===== src/rtl/cpu_run_ctrl.sv =====
// Run-control sequencer: gates the CPU pipeline via cpu_ce (halt / run / step N / PC breakpoint).
// Define RUN_CTRL_CYCLE_CNT_EN to build the cpu_ce=1 cycle counter; otherwise cycle_cnt reads 0.
module cpu_run_ctrl #(
  parameter int unsigned STEP_W    = 16,
  parameter bit          RESET_RUN = 1'b0
) (
  input  logic        cpu_clk,
  input  logic        cpu_rstn,
  input  logic        cmd_valid,
  output logic        cmd_ready,
  input  logic [1:0]  cmd_op,
  input  logic [31:0] cmd_arg,
  input  logic [31:0] pc,
  output logic        cpu_ce,
  output logic        halted,
  output logic        bp_hit,
  output logic [1:0]  state_o,
  output logic [31:0] cycle_cnt
);

  typedef enum logic [1:0] {
    ST_HALT = 2'b00,
    ST_RUN  = 2'b01,
    ST_STEP = 2'b10
  } state_e;

  localparam logic [1:0] OP_HALT = 2'b00;
  localparam logic [1:0] OP_RUN  = 2'b01;
  localparam logic [1:0] OP_STEP = 2'b10;

  localparam state_e            RESET_STATE = RESET_RUN ? ST_RUN : ST_HALT;
  localparam logic [STEP_W-1:0] STEP_ONE    = STEP_W'(1);

  state_e              state_q,    state_d;
  logic                bp_en_q,    bp_en_d;
  logic [31:0]         bp_addr_q,  bp_addr_d;
  logic                bp_hit_q,   bp_hit_d;
  logic                skip_bp_q,  skip_bp_d;
  logic [STEP_W-1:0]   step_cnt_q, step_cnt_d;
  logic                bp_match;
  logic                cmd_accept;
  logic [STEP_W-1:0]   step_arg;

  assign cmd_accept = cmd_valid && cmd_ready;
  assign step_arg   = cmd_arg[STEP_W-1:0];

  always_ff @(posedge cpu_clk or negedge cpu_rstn) begin
    if (!cpu_rstn) begin
      state_q    <= RESET_STATE;
      bp_en_q    <= 1'b0;
      bp_addr_q  <= 32'h0;
      bp_hit_q   <= 1'b0;
      skip_bp_q  <= 1'b0;
      step_cnt_q <= '0;
    end else begin
      state_q    <= state_d;
      bp_en_q    <= bp_en_d;
      bp_addr_q  <= bp_addr_d;
      bp_hit_q   <= bp_hit_d;
      skip_bp_q  <= skip_bp_d;
      step_cnt_q <= step_cnt_d;
    end
  end

  always_comb begin
    state_d    = state_q;
    bp_en_d    = bp_en_q;
    bp_addr_d  = bp_addr_q;
    bp_hit_d   = bp_hit_q;
    skip_bp_d  = skip_bp_q;
    step_cnt_d = step_cnt_q;

    // Skip stays armed while the CPU sits on the breakpoint PC (e.g. stalls after resume).
    if (pc != bp_addr_q) skip_bp_d = 1'b0;

    if (cmd_accept) begin
      case (cmd_op)
        OP_HALT: begin
          state_d = ST_HALT;
          if (bp_match) bp_hit_d = 1'b1;
        end
        OP_RUN: begin
          if (state_q == ST_HALT) begin
            state_d   = ST_RUN;
            skip_bp_d = 1'b1;
            bp_hit_d  = 1'b0;
          end
        end
        OP_STEP: begin
          state_d    = ST_STEP;
          step_cnt_d = (step_arg == '0) ? STEP_ONE : step_arg;
          bp_hit_d   = 1'b0;
        end
        default: begin
          bp_addr_d = {cmd_arg[31:2], 2'b00};
          bp_en_d   = ~cmd_arg[0];
        end
      endcase
    end else if (state_q == ST_STEP) begin
      step_cnt_d = step_cnt_q - STEP_ONE;
      if (step_cnt_q <= STEP_ONE) state_d = ST_HALT;
    end else if (bp_match) begin
      state_d  = ST_HALT;
      bp_hit_d = 1'b1;
    end
  end

  always_comb begin
    cmd_ready = (state_q != ST_STEP);
    bp_match  = bp_en_q && (state_q == ST_RUN) && !skip_bp_q && (pc == bp_addr_q);
    cpu_ce    = ((state_q == ST_RUN) && !bp_match) || (state_q == ST_STEP);
    halted    = (state_q == ST_HALT);
    bp_hit    = bp_hit_q;
    state_o   = state_q;
  end

`ifdef RUN_CTRL_CYCLE_CNT_EN
  logic [31:0] cycle_cnt_q, cycle_cnt_d;

  always_comb begin
    cycle_cnt_d = cycle_cnt_q + 32'(cpu_ce);
  end

  always_ff @(posedge cpu_clk or negedge cpu_rstn) begin
    if (!cpu_rstn) cycle_cnt_q <= 32'h0;
    else           cycle_cnt_q <= cycle_cnt_d;
  end

  assign cycle_cnt = cycle_cnt_q;
`else
  assign cycle_cnt = 32'h0;
`endif

endmodule


===== config.mk =====
export PLATFORM = asap7
export DESIGN_NAME = cpu_run_ctrl
export DESIGN_NICKNAME = d
export VERILOG_FILES = /design/src/rtl/cpu_run_ctrl.sv
export SDC_FILE = /design/constraint.sdc
export NUM_CORES = 1
export LEC_CHECK = 0
export ABC_AREA = 1
export BUFFER_PORTS_ARGS = -buffer_cell BUFx4_ASAP7_75t_R
export CAP_MARGIN = 20
export CORE_ASPECT_RATIO = 0.75
export CORE_MARGIN = 3
export CORE_UTILIZATION = 50
export CORNER = TC
export DETAILED_ROUTE_END_ITERATION = 10
export MAX_ROUTING_LAYER = M5
export PLACE_DENSITY = 0.88
export REMOVE_ABC_BUFFERS = 1
export SLEW_MARGIN = 10
export SYNTH_ARGS = -nofsm -noshare
export SYNTH_HDL_FRONTEND = slang
export SYNTH_SLANG_ARGS = --single-unit

===== constraint.sdc =====
# times in ps, capacitances in fF
create_clock -name cpu_clk -period 290 [get_ports cpu_clk]
set_clock_uncertainty 20 [all_clocks]
set_input_delay 72.5 -clock cpu_clk [delete_from_list [all_inputs] [get_ports cpu_clk]]
set_output_delay 72.5 -clock cpu_clk [all_outputs]
set_load 2 [all_outputs]

Yosys cells after proc, flatten, opt, wreduce, memory -nomap -nowiden
Cells that the tools add are included.

Flip-flop bits (word level): 51. Bits of input ports: 69. Output and inout bits: 38.

Add/sub/neg operators: 1. Magnitude comparators: 1. Equal/unequal tests: 12. Multiplexer cells: 19. Bitwise gates (word level): 2. Reduce and logical (&&, ||, !) cells: 18.

Operators by type and width (count): 16-bit 2-to-1 mux (4); 32-bit equality test (1); 32-bit inequality test (1); 16-bit by 1-bit <= comparator with 1-bit output (second input constant) (1); 16-bit logical NOT (1); 16-bit by 1-bit subtractor with 16-bit output (second input constant) (1); 2-bit 2-to-1 mux (5); 1-bit 2-to-1 mux (8); 2-bit case mux with 3 select lines (1); 1-bit logical AND (5); 2-bit by 1-bit equality test with 1-bit output (second input constant) (2); 2-bit equality test (second input constant) (2); 2-bit logical NOT (2); 2-bit inequality test (second input constant) (2); 4-bit by 1-bit inequality test with 1-bit output (second input constant) (1); 2-bit AND reduction (2); 4-bit AND reduction (1); 3-bit by 2-bit inequality test with 1-bit output (second input constant) (1); 3-bit inequality test (second input constant) (1); 1-bit case mux with 3 select lines (1); 3-bit AND reduction (1); 3-bit nonzero test (1); 3-bit OR reduction (1); 1-bit logical NOT (2); other kinds (4) (5).

Depth between registers and ports, before layout
Gate-level depths: netlist (run 1).

Depth after elaboration: 7. Mapped depth: 9. Mapped depth without buffers: 9.

Worst setup path after synthesis (run 1)
Ideal clock, no wire load.

Path type: register to register. From: register state_q[0] (netlist: state_o[0]). To: register step_cnt_q[14]. Library setup time: 25.0 ps. Arrival: 279.5 ps. Path slack: -34.4 ps. Stages on the path, launching flop included: 10. Path buffers: 1. Period minus slack after synthesis: 324.4 ps. Cells stage by stage: DFFASRHQNx1 > INVx4 > NOR2x2 > NOR2x2 > AND3x4 > NOR2x2 > INVx4 > BUFx6f > OAI21x1 > OAI21x1.

Word-level cells in the longest chain between the ends: 4. Elaborated cells between the ends (all ways): 7. Those cells by class: eq/ne: 3; mux: 1; reduce/logical: 3.

Ends and longest elaborated chain: from (decl) (RTL line 34) `state_e state_q, state_d;`; from (signal assigned) (RTL line 56) `state_q <= state_d;`; 2-bit inequality test (RTL line 109) `cmd_ready = (state_q != ST_STEP);`; 1-bit logical AND (RTL line 44) `assign cmd_accept = cmd_valid && cmd_ready;`; 2-bit by 1-bit inequality test with 1-bit output (no source line) / 2-bit nonzero test (equally long branches); 2-bit AND reduction (no source line); to (signal assigned) (RTL line 61) `step_cnt_q <= step_cnt_d;`; to (decl) (RTL line 39) `logic [STEP_W-1:0] step_cnt_q, step_cnt_d;`.

Several ways; a longest one is shown, not always the timed one. A chain may end at the register's enable or synchronous reset.

Worst setup path after layout (run 1)
From: register bp_addr_q[6]. To: output port cpu_ce.

Word-level cells in the longest chain between the ends: 5.

Ends and longest elaborated chain: from (decl) (RTL line 36) `logic [31:0] bp_addr_q, bp_addr_d;`; from (signal assigned) (RTL line 58) `bp_addr_q <= bp_addr_d;`; 32-bit equality test (RTL line 110) `bp_match = bp_en_q && (state_q == ST_RUN) && !skip_bp_q && (pc == bp_addr_q);`; 1-bit logical AND (RTL line 110); 1-bit logical NOT (RTL line 111) `cpu_ce = ((state_q == ST_RUN) && !bp_match) || (state_q == ST_STEP);`; 1-bit logical AND (RTL line 111); 1-bit logical OR (RTL line 111); to (decl) (RTL line 14) `output logic cpu_ce,`.

No other way between the ends.

==> impl_metrics.py, run 1 <==
metrics = {
    "critical_path": {
        "critPathCapture": "cpu_ce",
        "worstSetupStartpointType": "flop",
        "arrival_ps": 296,
        "timing.critical_path.buf_inv": 1,
        "cp_num_cells": 8,
        "path_max_fanout": 2,
        "crit_family": "simple AND/OR/NAND/NOR gates",
        "path_class": "reg -> out",
        "path_cells": "XOR2x2 > NAND2x1 > NOR2x1 > NAND2x1 > NOR2x1 > NAND3x1 > AO21x1 > BUFx4f",
        "r2r-end": "step_cnt_q[1]$_DFFE_PN0P_",
        "critical_path.startpoint": "bp_addr_q[6]$_DFFE_PN0P_",
        "worstPathRequired_ps": 198,
        "critPathSlowestCell": "DFFASRHQNx1",
        "end_kind": "output pin",
        "reg2reg_setup_slack_ps": -33,
        "slowest_delay_ps": 70,
        "r2r_cells": 11,
        "r2r-start": "state_o[0]$_DFFE_PN0P_",
    },
    "hold_path": {
        "hp-class": "in -> async",
    },
    "flow_run": {
        "cap_violations": 0,
    },
    "synth": {
        "synthesis.area_um2": 53.99,
        "yosysTopAreaCellShare_pct": 35.81,
        "yosys_warnings": 1,
        "synth_area_per_cell_um2": 0.1295,
        "yosysTopAreaCell": "DFFASRHQNx1",
        "synth-seq-cells": 51,
        "synth.distinct_cells": 31,
        "async_flop_share_pct": 100.0,
        "ys.flop_type": "DFFASRHQNx1",
        "synthCells": 417,
        "yosysSeqAreaShare_pct": 35.81,
        "yosys-top-cells-area": "DFFASRHQNx1 (36%), NOR2x1 (12%), XOR2x2 (8.6%)",
        "yosysMostFrequentCell": "NOR2x1",
        "netlist_top_cells_count": "NOR2x1 (73), NAND2x1 (53), DFFASRHQNx1 (51), AO21x1 (49), BUFx2 (38)",
    },
    "floorplan": {
        "core_area_um2": 103.1,
        "pin_count": 107,
        "die_w_um": 18.00,
        "start_util_pct": 52.36,
        "die_area_um2": 270.0,
        "die_h_um": 15.00,
        "rows": 32,
    },
    "timing": {
        "fmax_mhz": 2575,
        "hold_ws_ps": 8.454,
        "finalHoldViolCount": 0,
        "slew_headroom_pct": 54.98,
        "min_period_ps": 388.3,
        "fin_ws_ps": -98.33,
        "timing.final.crit_share_pct": 133.9,
        "slew_violations": 0,
        "rsz0062_at_grt": "yes",
        "worstMarginPinSlew_ps": 144.1,
        "setup_viol": 51,
    },
    "finish": {
        "regArea_um2": 19.33,
        "fin_nets": 722,
        "diodes": 0,
        "drive_above_1_share_pct": 45.11,
        "fillers": 437,
        "syn2layout_area_growth_pct": 45.83,
        "final_area_um2": 78.73,
        "multi_input_area_um2": 32.41,
    },
    "placed_design": {
        "place_area_um2": 71.41,
        "gp_congestion": 0.6199,
        "portBuffers": 74,
        "dp.final_hpwl_um": 1265,
        "pre_cts_ws_ps": -63.28,
    },
    "clock_tree": {
        "cts_hold_buf": 0,
        "clock_sinks": 51,
        "worstSkewPairLatency_ps": 61,
        "cts_tree": "built",
        "cts.clk_slew.worst_paths_ps": 33,
        "clockRootBuffer": "BUFx4",
        "cts_buffers": 5,
        "cts.path.max_buffers": 2,
        "htreeDepth": 2,
    },
    "detailed_routing": {
        "drt_iter0_drc": 73,
        "wl_per_cell_um": 2.291,
        "drt_pass1_iterations": 4,
        "drcViolationCount": 0,
        "ant_nets": 0,
        "viasPerCell": 6.430,
        "vias": 4617,
        "wl_um": 1645,
    },
    "power": {
        "powerDensity_nw_per_um2": 15450,
        "vdd_ir_drop_max_mv": 4.583,
        "p_leak_nw": 61.68,
        "power_mw": 1.217,
    },
    "grt": {
        "grt_max_degree": 52,
        "grt_use_total_pct": 8.586,
        "grt_pass1_wl_um": 2262,
        "grt_overflow": 0,
        "grt_pass1_vias": 4256,
    },
    "outcome": {
        "status": "finished with violations",
        "violations": "negative setup slack",
    },
}
## cells in the final DEF, fill, tap and decap left out, types with 3 or more instances in the layout
master and instances:
XOR2x2 29, NOR2x2 39, AND3x1 9, OAI22x1 8
BUFx3 92, DFFASRHQNx1 51, AND4x1 4, OAI21x1 19
BUFx4 76, AO21x1 48, NAND2x1 50, NAND2x2 3
NOR2x1 39, TIELOx1 32, AND2x2 13, OA21x2 3
INVx1 28, OR3x1 3, INVx4 4, XNOR2x2 3
BUFx6f 22, AOI21x1 8, TIEHIx1 51
## what timing repair did
item | 4_1_cts | 5_1_grt
resized for setup | 20 | 57
endpoints found under the setup margin | 10 | 53
gates cloned | 0 | 5
setup buffers | 15 | 14
pin swaps | 25 | 15
## layer usage
layer	vias to the layer above	wire length, µm	share of wire (%)	GRT usage, %
M7	-	0	0	-
M6	0	0	0	-
M5	0	80	4.9	2.394
M4	77	226	14	3.474
M3	352	790	48	12.67
M2	2488	546	33	13.69
M1	1700	-	-	-
## cell type report
class	instances	area share [%]
clock buffer	7	1.093
clock inverter	1	0.1111
inverter	32	1.963
multi-input combinational	292	41.17
sequential	51	24.56
tap	64	2.370
tie	83	4.611
timing repair buffer	188	24.13
## registers in the layout (all words and copies together) (netlist names)
| register | count |
|---|---|
| bp_addr_q | 30 |
| bp_en_q | 1 |
| bp_hit | 1 |
| skip_bp_q | 1 |
| state_o | 2 |
| step_cnt_q | 16 |
## metrics by stage
step	TNS, ps	util [%]	cells
CTS	-522.7	72.10	701
detailed placement	-243.9	69.26	678
global route	-1103	76.36	718
floorplan	-4784	-	457
global placement	-154.9	69.26	678
finish	-745.3	76.36	718
## logic make-up after synthesis
kind of cell	Yosys count	synth area share (%)
compound gates	91	17.53
buf+inv	73	8.507
flops	51	35.81
xor+xnor	32	9.506
other cells	2	0.1620
simple gates	168	28.49
## how the worst min path moves through the flow
stage               slack [ps]  depth (start not counted)                         end                       start
floorplan                   31                          0   bp_addr_q[10]$_DFFE_PN0P_                    cpu_rstn
global placement            38                          1          bp_hit$_DFFE_PN0P_          bp_hit$_DFFE_PN0P_
detailed placement          39                          1  step_cnt_q[11]$_DFFE_PN0P_  step_cnt_q[11]$_DFFE_PN0P_
CTS                         15                          1      state_o[0]$_DFFE_PN0P_                    cpu_rstn
global route                 8                          1      state_o[0]$_DFFE_PN0P_                    cpu_rstn
finish                       8                          1      state_o[0]$_DFFE_PN0P_                    cpu_rstn
## where the power goes
| group | leakage, nW | switching [mW] | internal [mW] |
|---|---|---|---|
| sequential | 8.76 | 0.0606 | 0.295 |
| combinational | 51.7 | 0.335 | 0.399 |
| clock | 1.18 | 0.0708 | 0.0562 |
| total | 61.7 | 0.466 | 0.750 |
Note: power is estimated with default switching activity, not from simulation.
==> run 2: changes to the inputs <==
--- a/config.mk
+++ b/config.mk
@@ -15,6 +15,7 @@
 export DETAILED_ROUTE_END_ITERATION = 10
 export MAX_ROUTING_LAYER = M5
 export PLACE_DENSITY = 0.88
+export RECOVER_POWER = 50
 export REMOVE_ABC_BUFFERS = 1
 export SLEW_MARGIN = 10
 export SYNTH_ARGS = -nofsm -noshare
==> impl_metrics.py, run 2 (synthesis gave the netlist of run 1 again) <==
metrics = {
    "clock_tree": {
        "cts_buffers": 5,
        "clock_sinks": 51,
        "clockRootBuffer": "BUFx4",
        "worstSkewPairLatency_ps": 61,
        "cts.clk_slew.worst_paths_ps": 33,
        "cts_tree": "built",
        "htreeDepth": 2,
        "cts_hold_buf": 0,
        "cts.path.max_buffers": 2,
    },
    "outcome": {
        "violations": "negative setup slack",
        "status": "finished with violations",
    },
    "power": {
        "p_int_uw": 750.4,
        "powerDensity_nw_per_um2": 15460,
        "p_sw_share_pct": 38.31,
        "p_clk_share_pct": 10.4,
        "seqPwrFrac_pct": 29.2,
        "p_leak_nw": 61.63,
        "p_sw_uw": 466.1,
        "vdd_ir_drop_max_mv": 4.583,
        "pwr-share-comb_pct": 60.3,
    },
    "floorplan": {
        "core_area_um2": 103.1,
        "rows": 32,
        "die_h_um": 15.00,
        "die_area_um2": 270.0,
        "pin_count": 107,
        "start_util_pct": 52.36,
        "die_w_um": 18.00,
    },
    "placed_design": {
        "portBuffers": 74,
        "dp.final_hpwl_um": 1265,
        "gp_congestion": 0.6199,
        "place_area_um2": 71.41,
        "pre_cts_ws_ps": -63.28,
    },
    "finish": {
        "fin_nets": 722,
        "top_register": "bp_addr_q",
        "largest_register_ffs": 30,
        "final_cell_mix": "BUFx3 (92), BUFx4 (75), DFFASRHQNx1 (51), TIEHIx1 (51), NAND2x1 (50)",
        "drive_above_1_share_pct": 45.11,
        "syn2layout_area_growth_pct": 45.77,
        "final_area_um2": 78.70,
        "diodes": 0,
        "final_common_cell": "BUFx3",
        "postLayoutCoreUtil_pct": 76.33,
    },
    "critical_path": {
        "worstPathRequired_ps": 198,
        "path_max_fanout": 2,
        "timing.critical_path.buf_inv": 1,
        "critPathSlowestCell": "DFFASRHQNx1",
        "worstSetupStartpointType": "flop",
        "path_cells": "XOR2x2 > NAND2x1 > NOR2x1 > NAND2x1 > NOR2x1 > NAND3x1 > AO21x1 > BUFx4f",
        "arrival_ps": 296,
        "crit_family": "simple AND/OR/NAND/NOR gates",
        "slowest_delay_ps": 70,
        "end_kind": "output pin",
        "path_class": "reg -> out",
    },
    "detailed_routing": {
        "ant_nets": 0,
        "wl_per_cell_um": 2.290,
        "drt_iter0_drc": 73,
        "drt_pass1_iterations": 4,
        "vias": 4618,
        "viasPerCell": 6.432,
        "wl_um": 1644,
        "drcViolationCount": 0,
    },
    "timing": {
        "slew_headroom_pct": 23.07,
        "setup_viol": 51,
        "fmax_mhz": 2575,
        "min_period_ps": 388.3,
        "hold_ws_ps": 13.14,
        "worstMarginPinSlew_ps": 246.2,
        "finalHoldViolCount": 0,
        "rsz0062_at_grt": "yes",
        "slew_violations": 0,
        "timing.final.crit_share_pct": 133.9,
        "fin_ws_ps": -98.33,
    },
    "grt": {
        "grt_max_degree": 52,
        "grt_pass1_wl_um": 2262,
        "grt_use_total_pct": 8.586,
        "grt_pass1_vias": 4256,
        "grt_overflow": 0,
    },
    "flow_run": {
        "cap_violations": 0,
    },
    "hold_path": {
        "hp-class": "in -> reg",
    },
}
[run 2: path summary, 6_finish.rpt]
kind                                             end  depth (start not counted)  slack (ps)                     start
max                                           cpu_ce                          8         -98  bp_addr_q[6]$_DFFE_PN0P_
max reg2reg                step_cnt_q[1]$_DFFE_PN0P_                         11         -33    state_o[0]$_DFFE_PN0P_
min in group asynchronous     state_o[0]$_DFFE_PN0P_                          1          33                  cpu_rstn
min reg2reg                       bp_hit$_DFFE_PN0P_                          1          37        bp_hit$_DFFE_PN0P_
max in group asynchronous   bp_addr_q[9]$_DFFE_PN0P_                          1         164                  cpu_rstn
min                        bp_addr_q[30]$_DFFE_PN0P_                          2          13               cmd_arg[30]
[run 2: worst reg2reg max path: stages (launching register included)]
cell and delay (ps):
DFFASRHQNx1 69, BUFx3 30, INVx4 10, NOR2x2 11
BUFx6f 19, NOR2x2 14, AND3x4 33, NOR2x2 19
INVx4 23, OAI21x1 19, AO21x1 27, OAI21x1 13
[run 2: metal layers]
layer	vias up	wire, µm	GRT usage [%]
M6	0	0	-
M5	0	80	2.394
M7	-	0	-
M2	2486	545	13.69
M4	77	227	3.474
M3	355	790	12.67
M1	1700	-	-
[run 2: final cells by class]
| cell class | instances | area [µm²] |
|---|---|---|
| Clock buffer | 7 | 0.8602 |
| Sequential cell | 51 | 19.33 |
| Clock inverter | 1 | 0.08748 |
| Tap cell | 64 | 1.866 |
| Inverter | 32 | 1.545 |
| Timing Repair Buffer | 188 | 18.97 |
| Fill cell | 437 | 24.41 |
| Multi-Input combinational cell | 292 | 32.41 |
| Tie cell | 83 | 3.630 |
[run 2: repair_timing]
item / CTS / global route
gates resized for setup: 20 / 57
hold endpoints to repair: 0 / 0
cloned: 0 / 5
pin swaps: 25 / 15
endpoints found under the setup margin: 10 / 53
setup buffers: 15 / 14
[run 2: through the flow]
step / TNS [ps] / total power [mW] / std cells
after global placement: -154.9 / 0.9632 / 678
after CTS: -522.7 / 1.140 / 701
after global routing: -1103 / 1.254 / 718
after detailed placement: -243.9 / 0.9789 / 678
after floorplan: -4784 / 0.7672 / 457
final: -744.6 / 1.217 / 718
[run 2: power groups by stage]
stage	sequential (mW)	combinational, mW	clock (mW)
2_1_floorplan	0.378	0.390	0
3_3_place_gp	0.357	0.606	0
3_5_place_dp	0.360	0.619	0
4_1_cts	0.353	0.662	0.125
5_1_grt	0.359	0.762	0.133
6_report	0.355	0.734	0.127
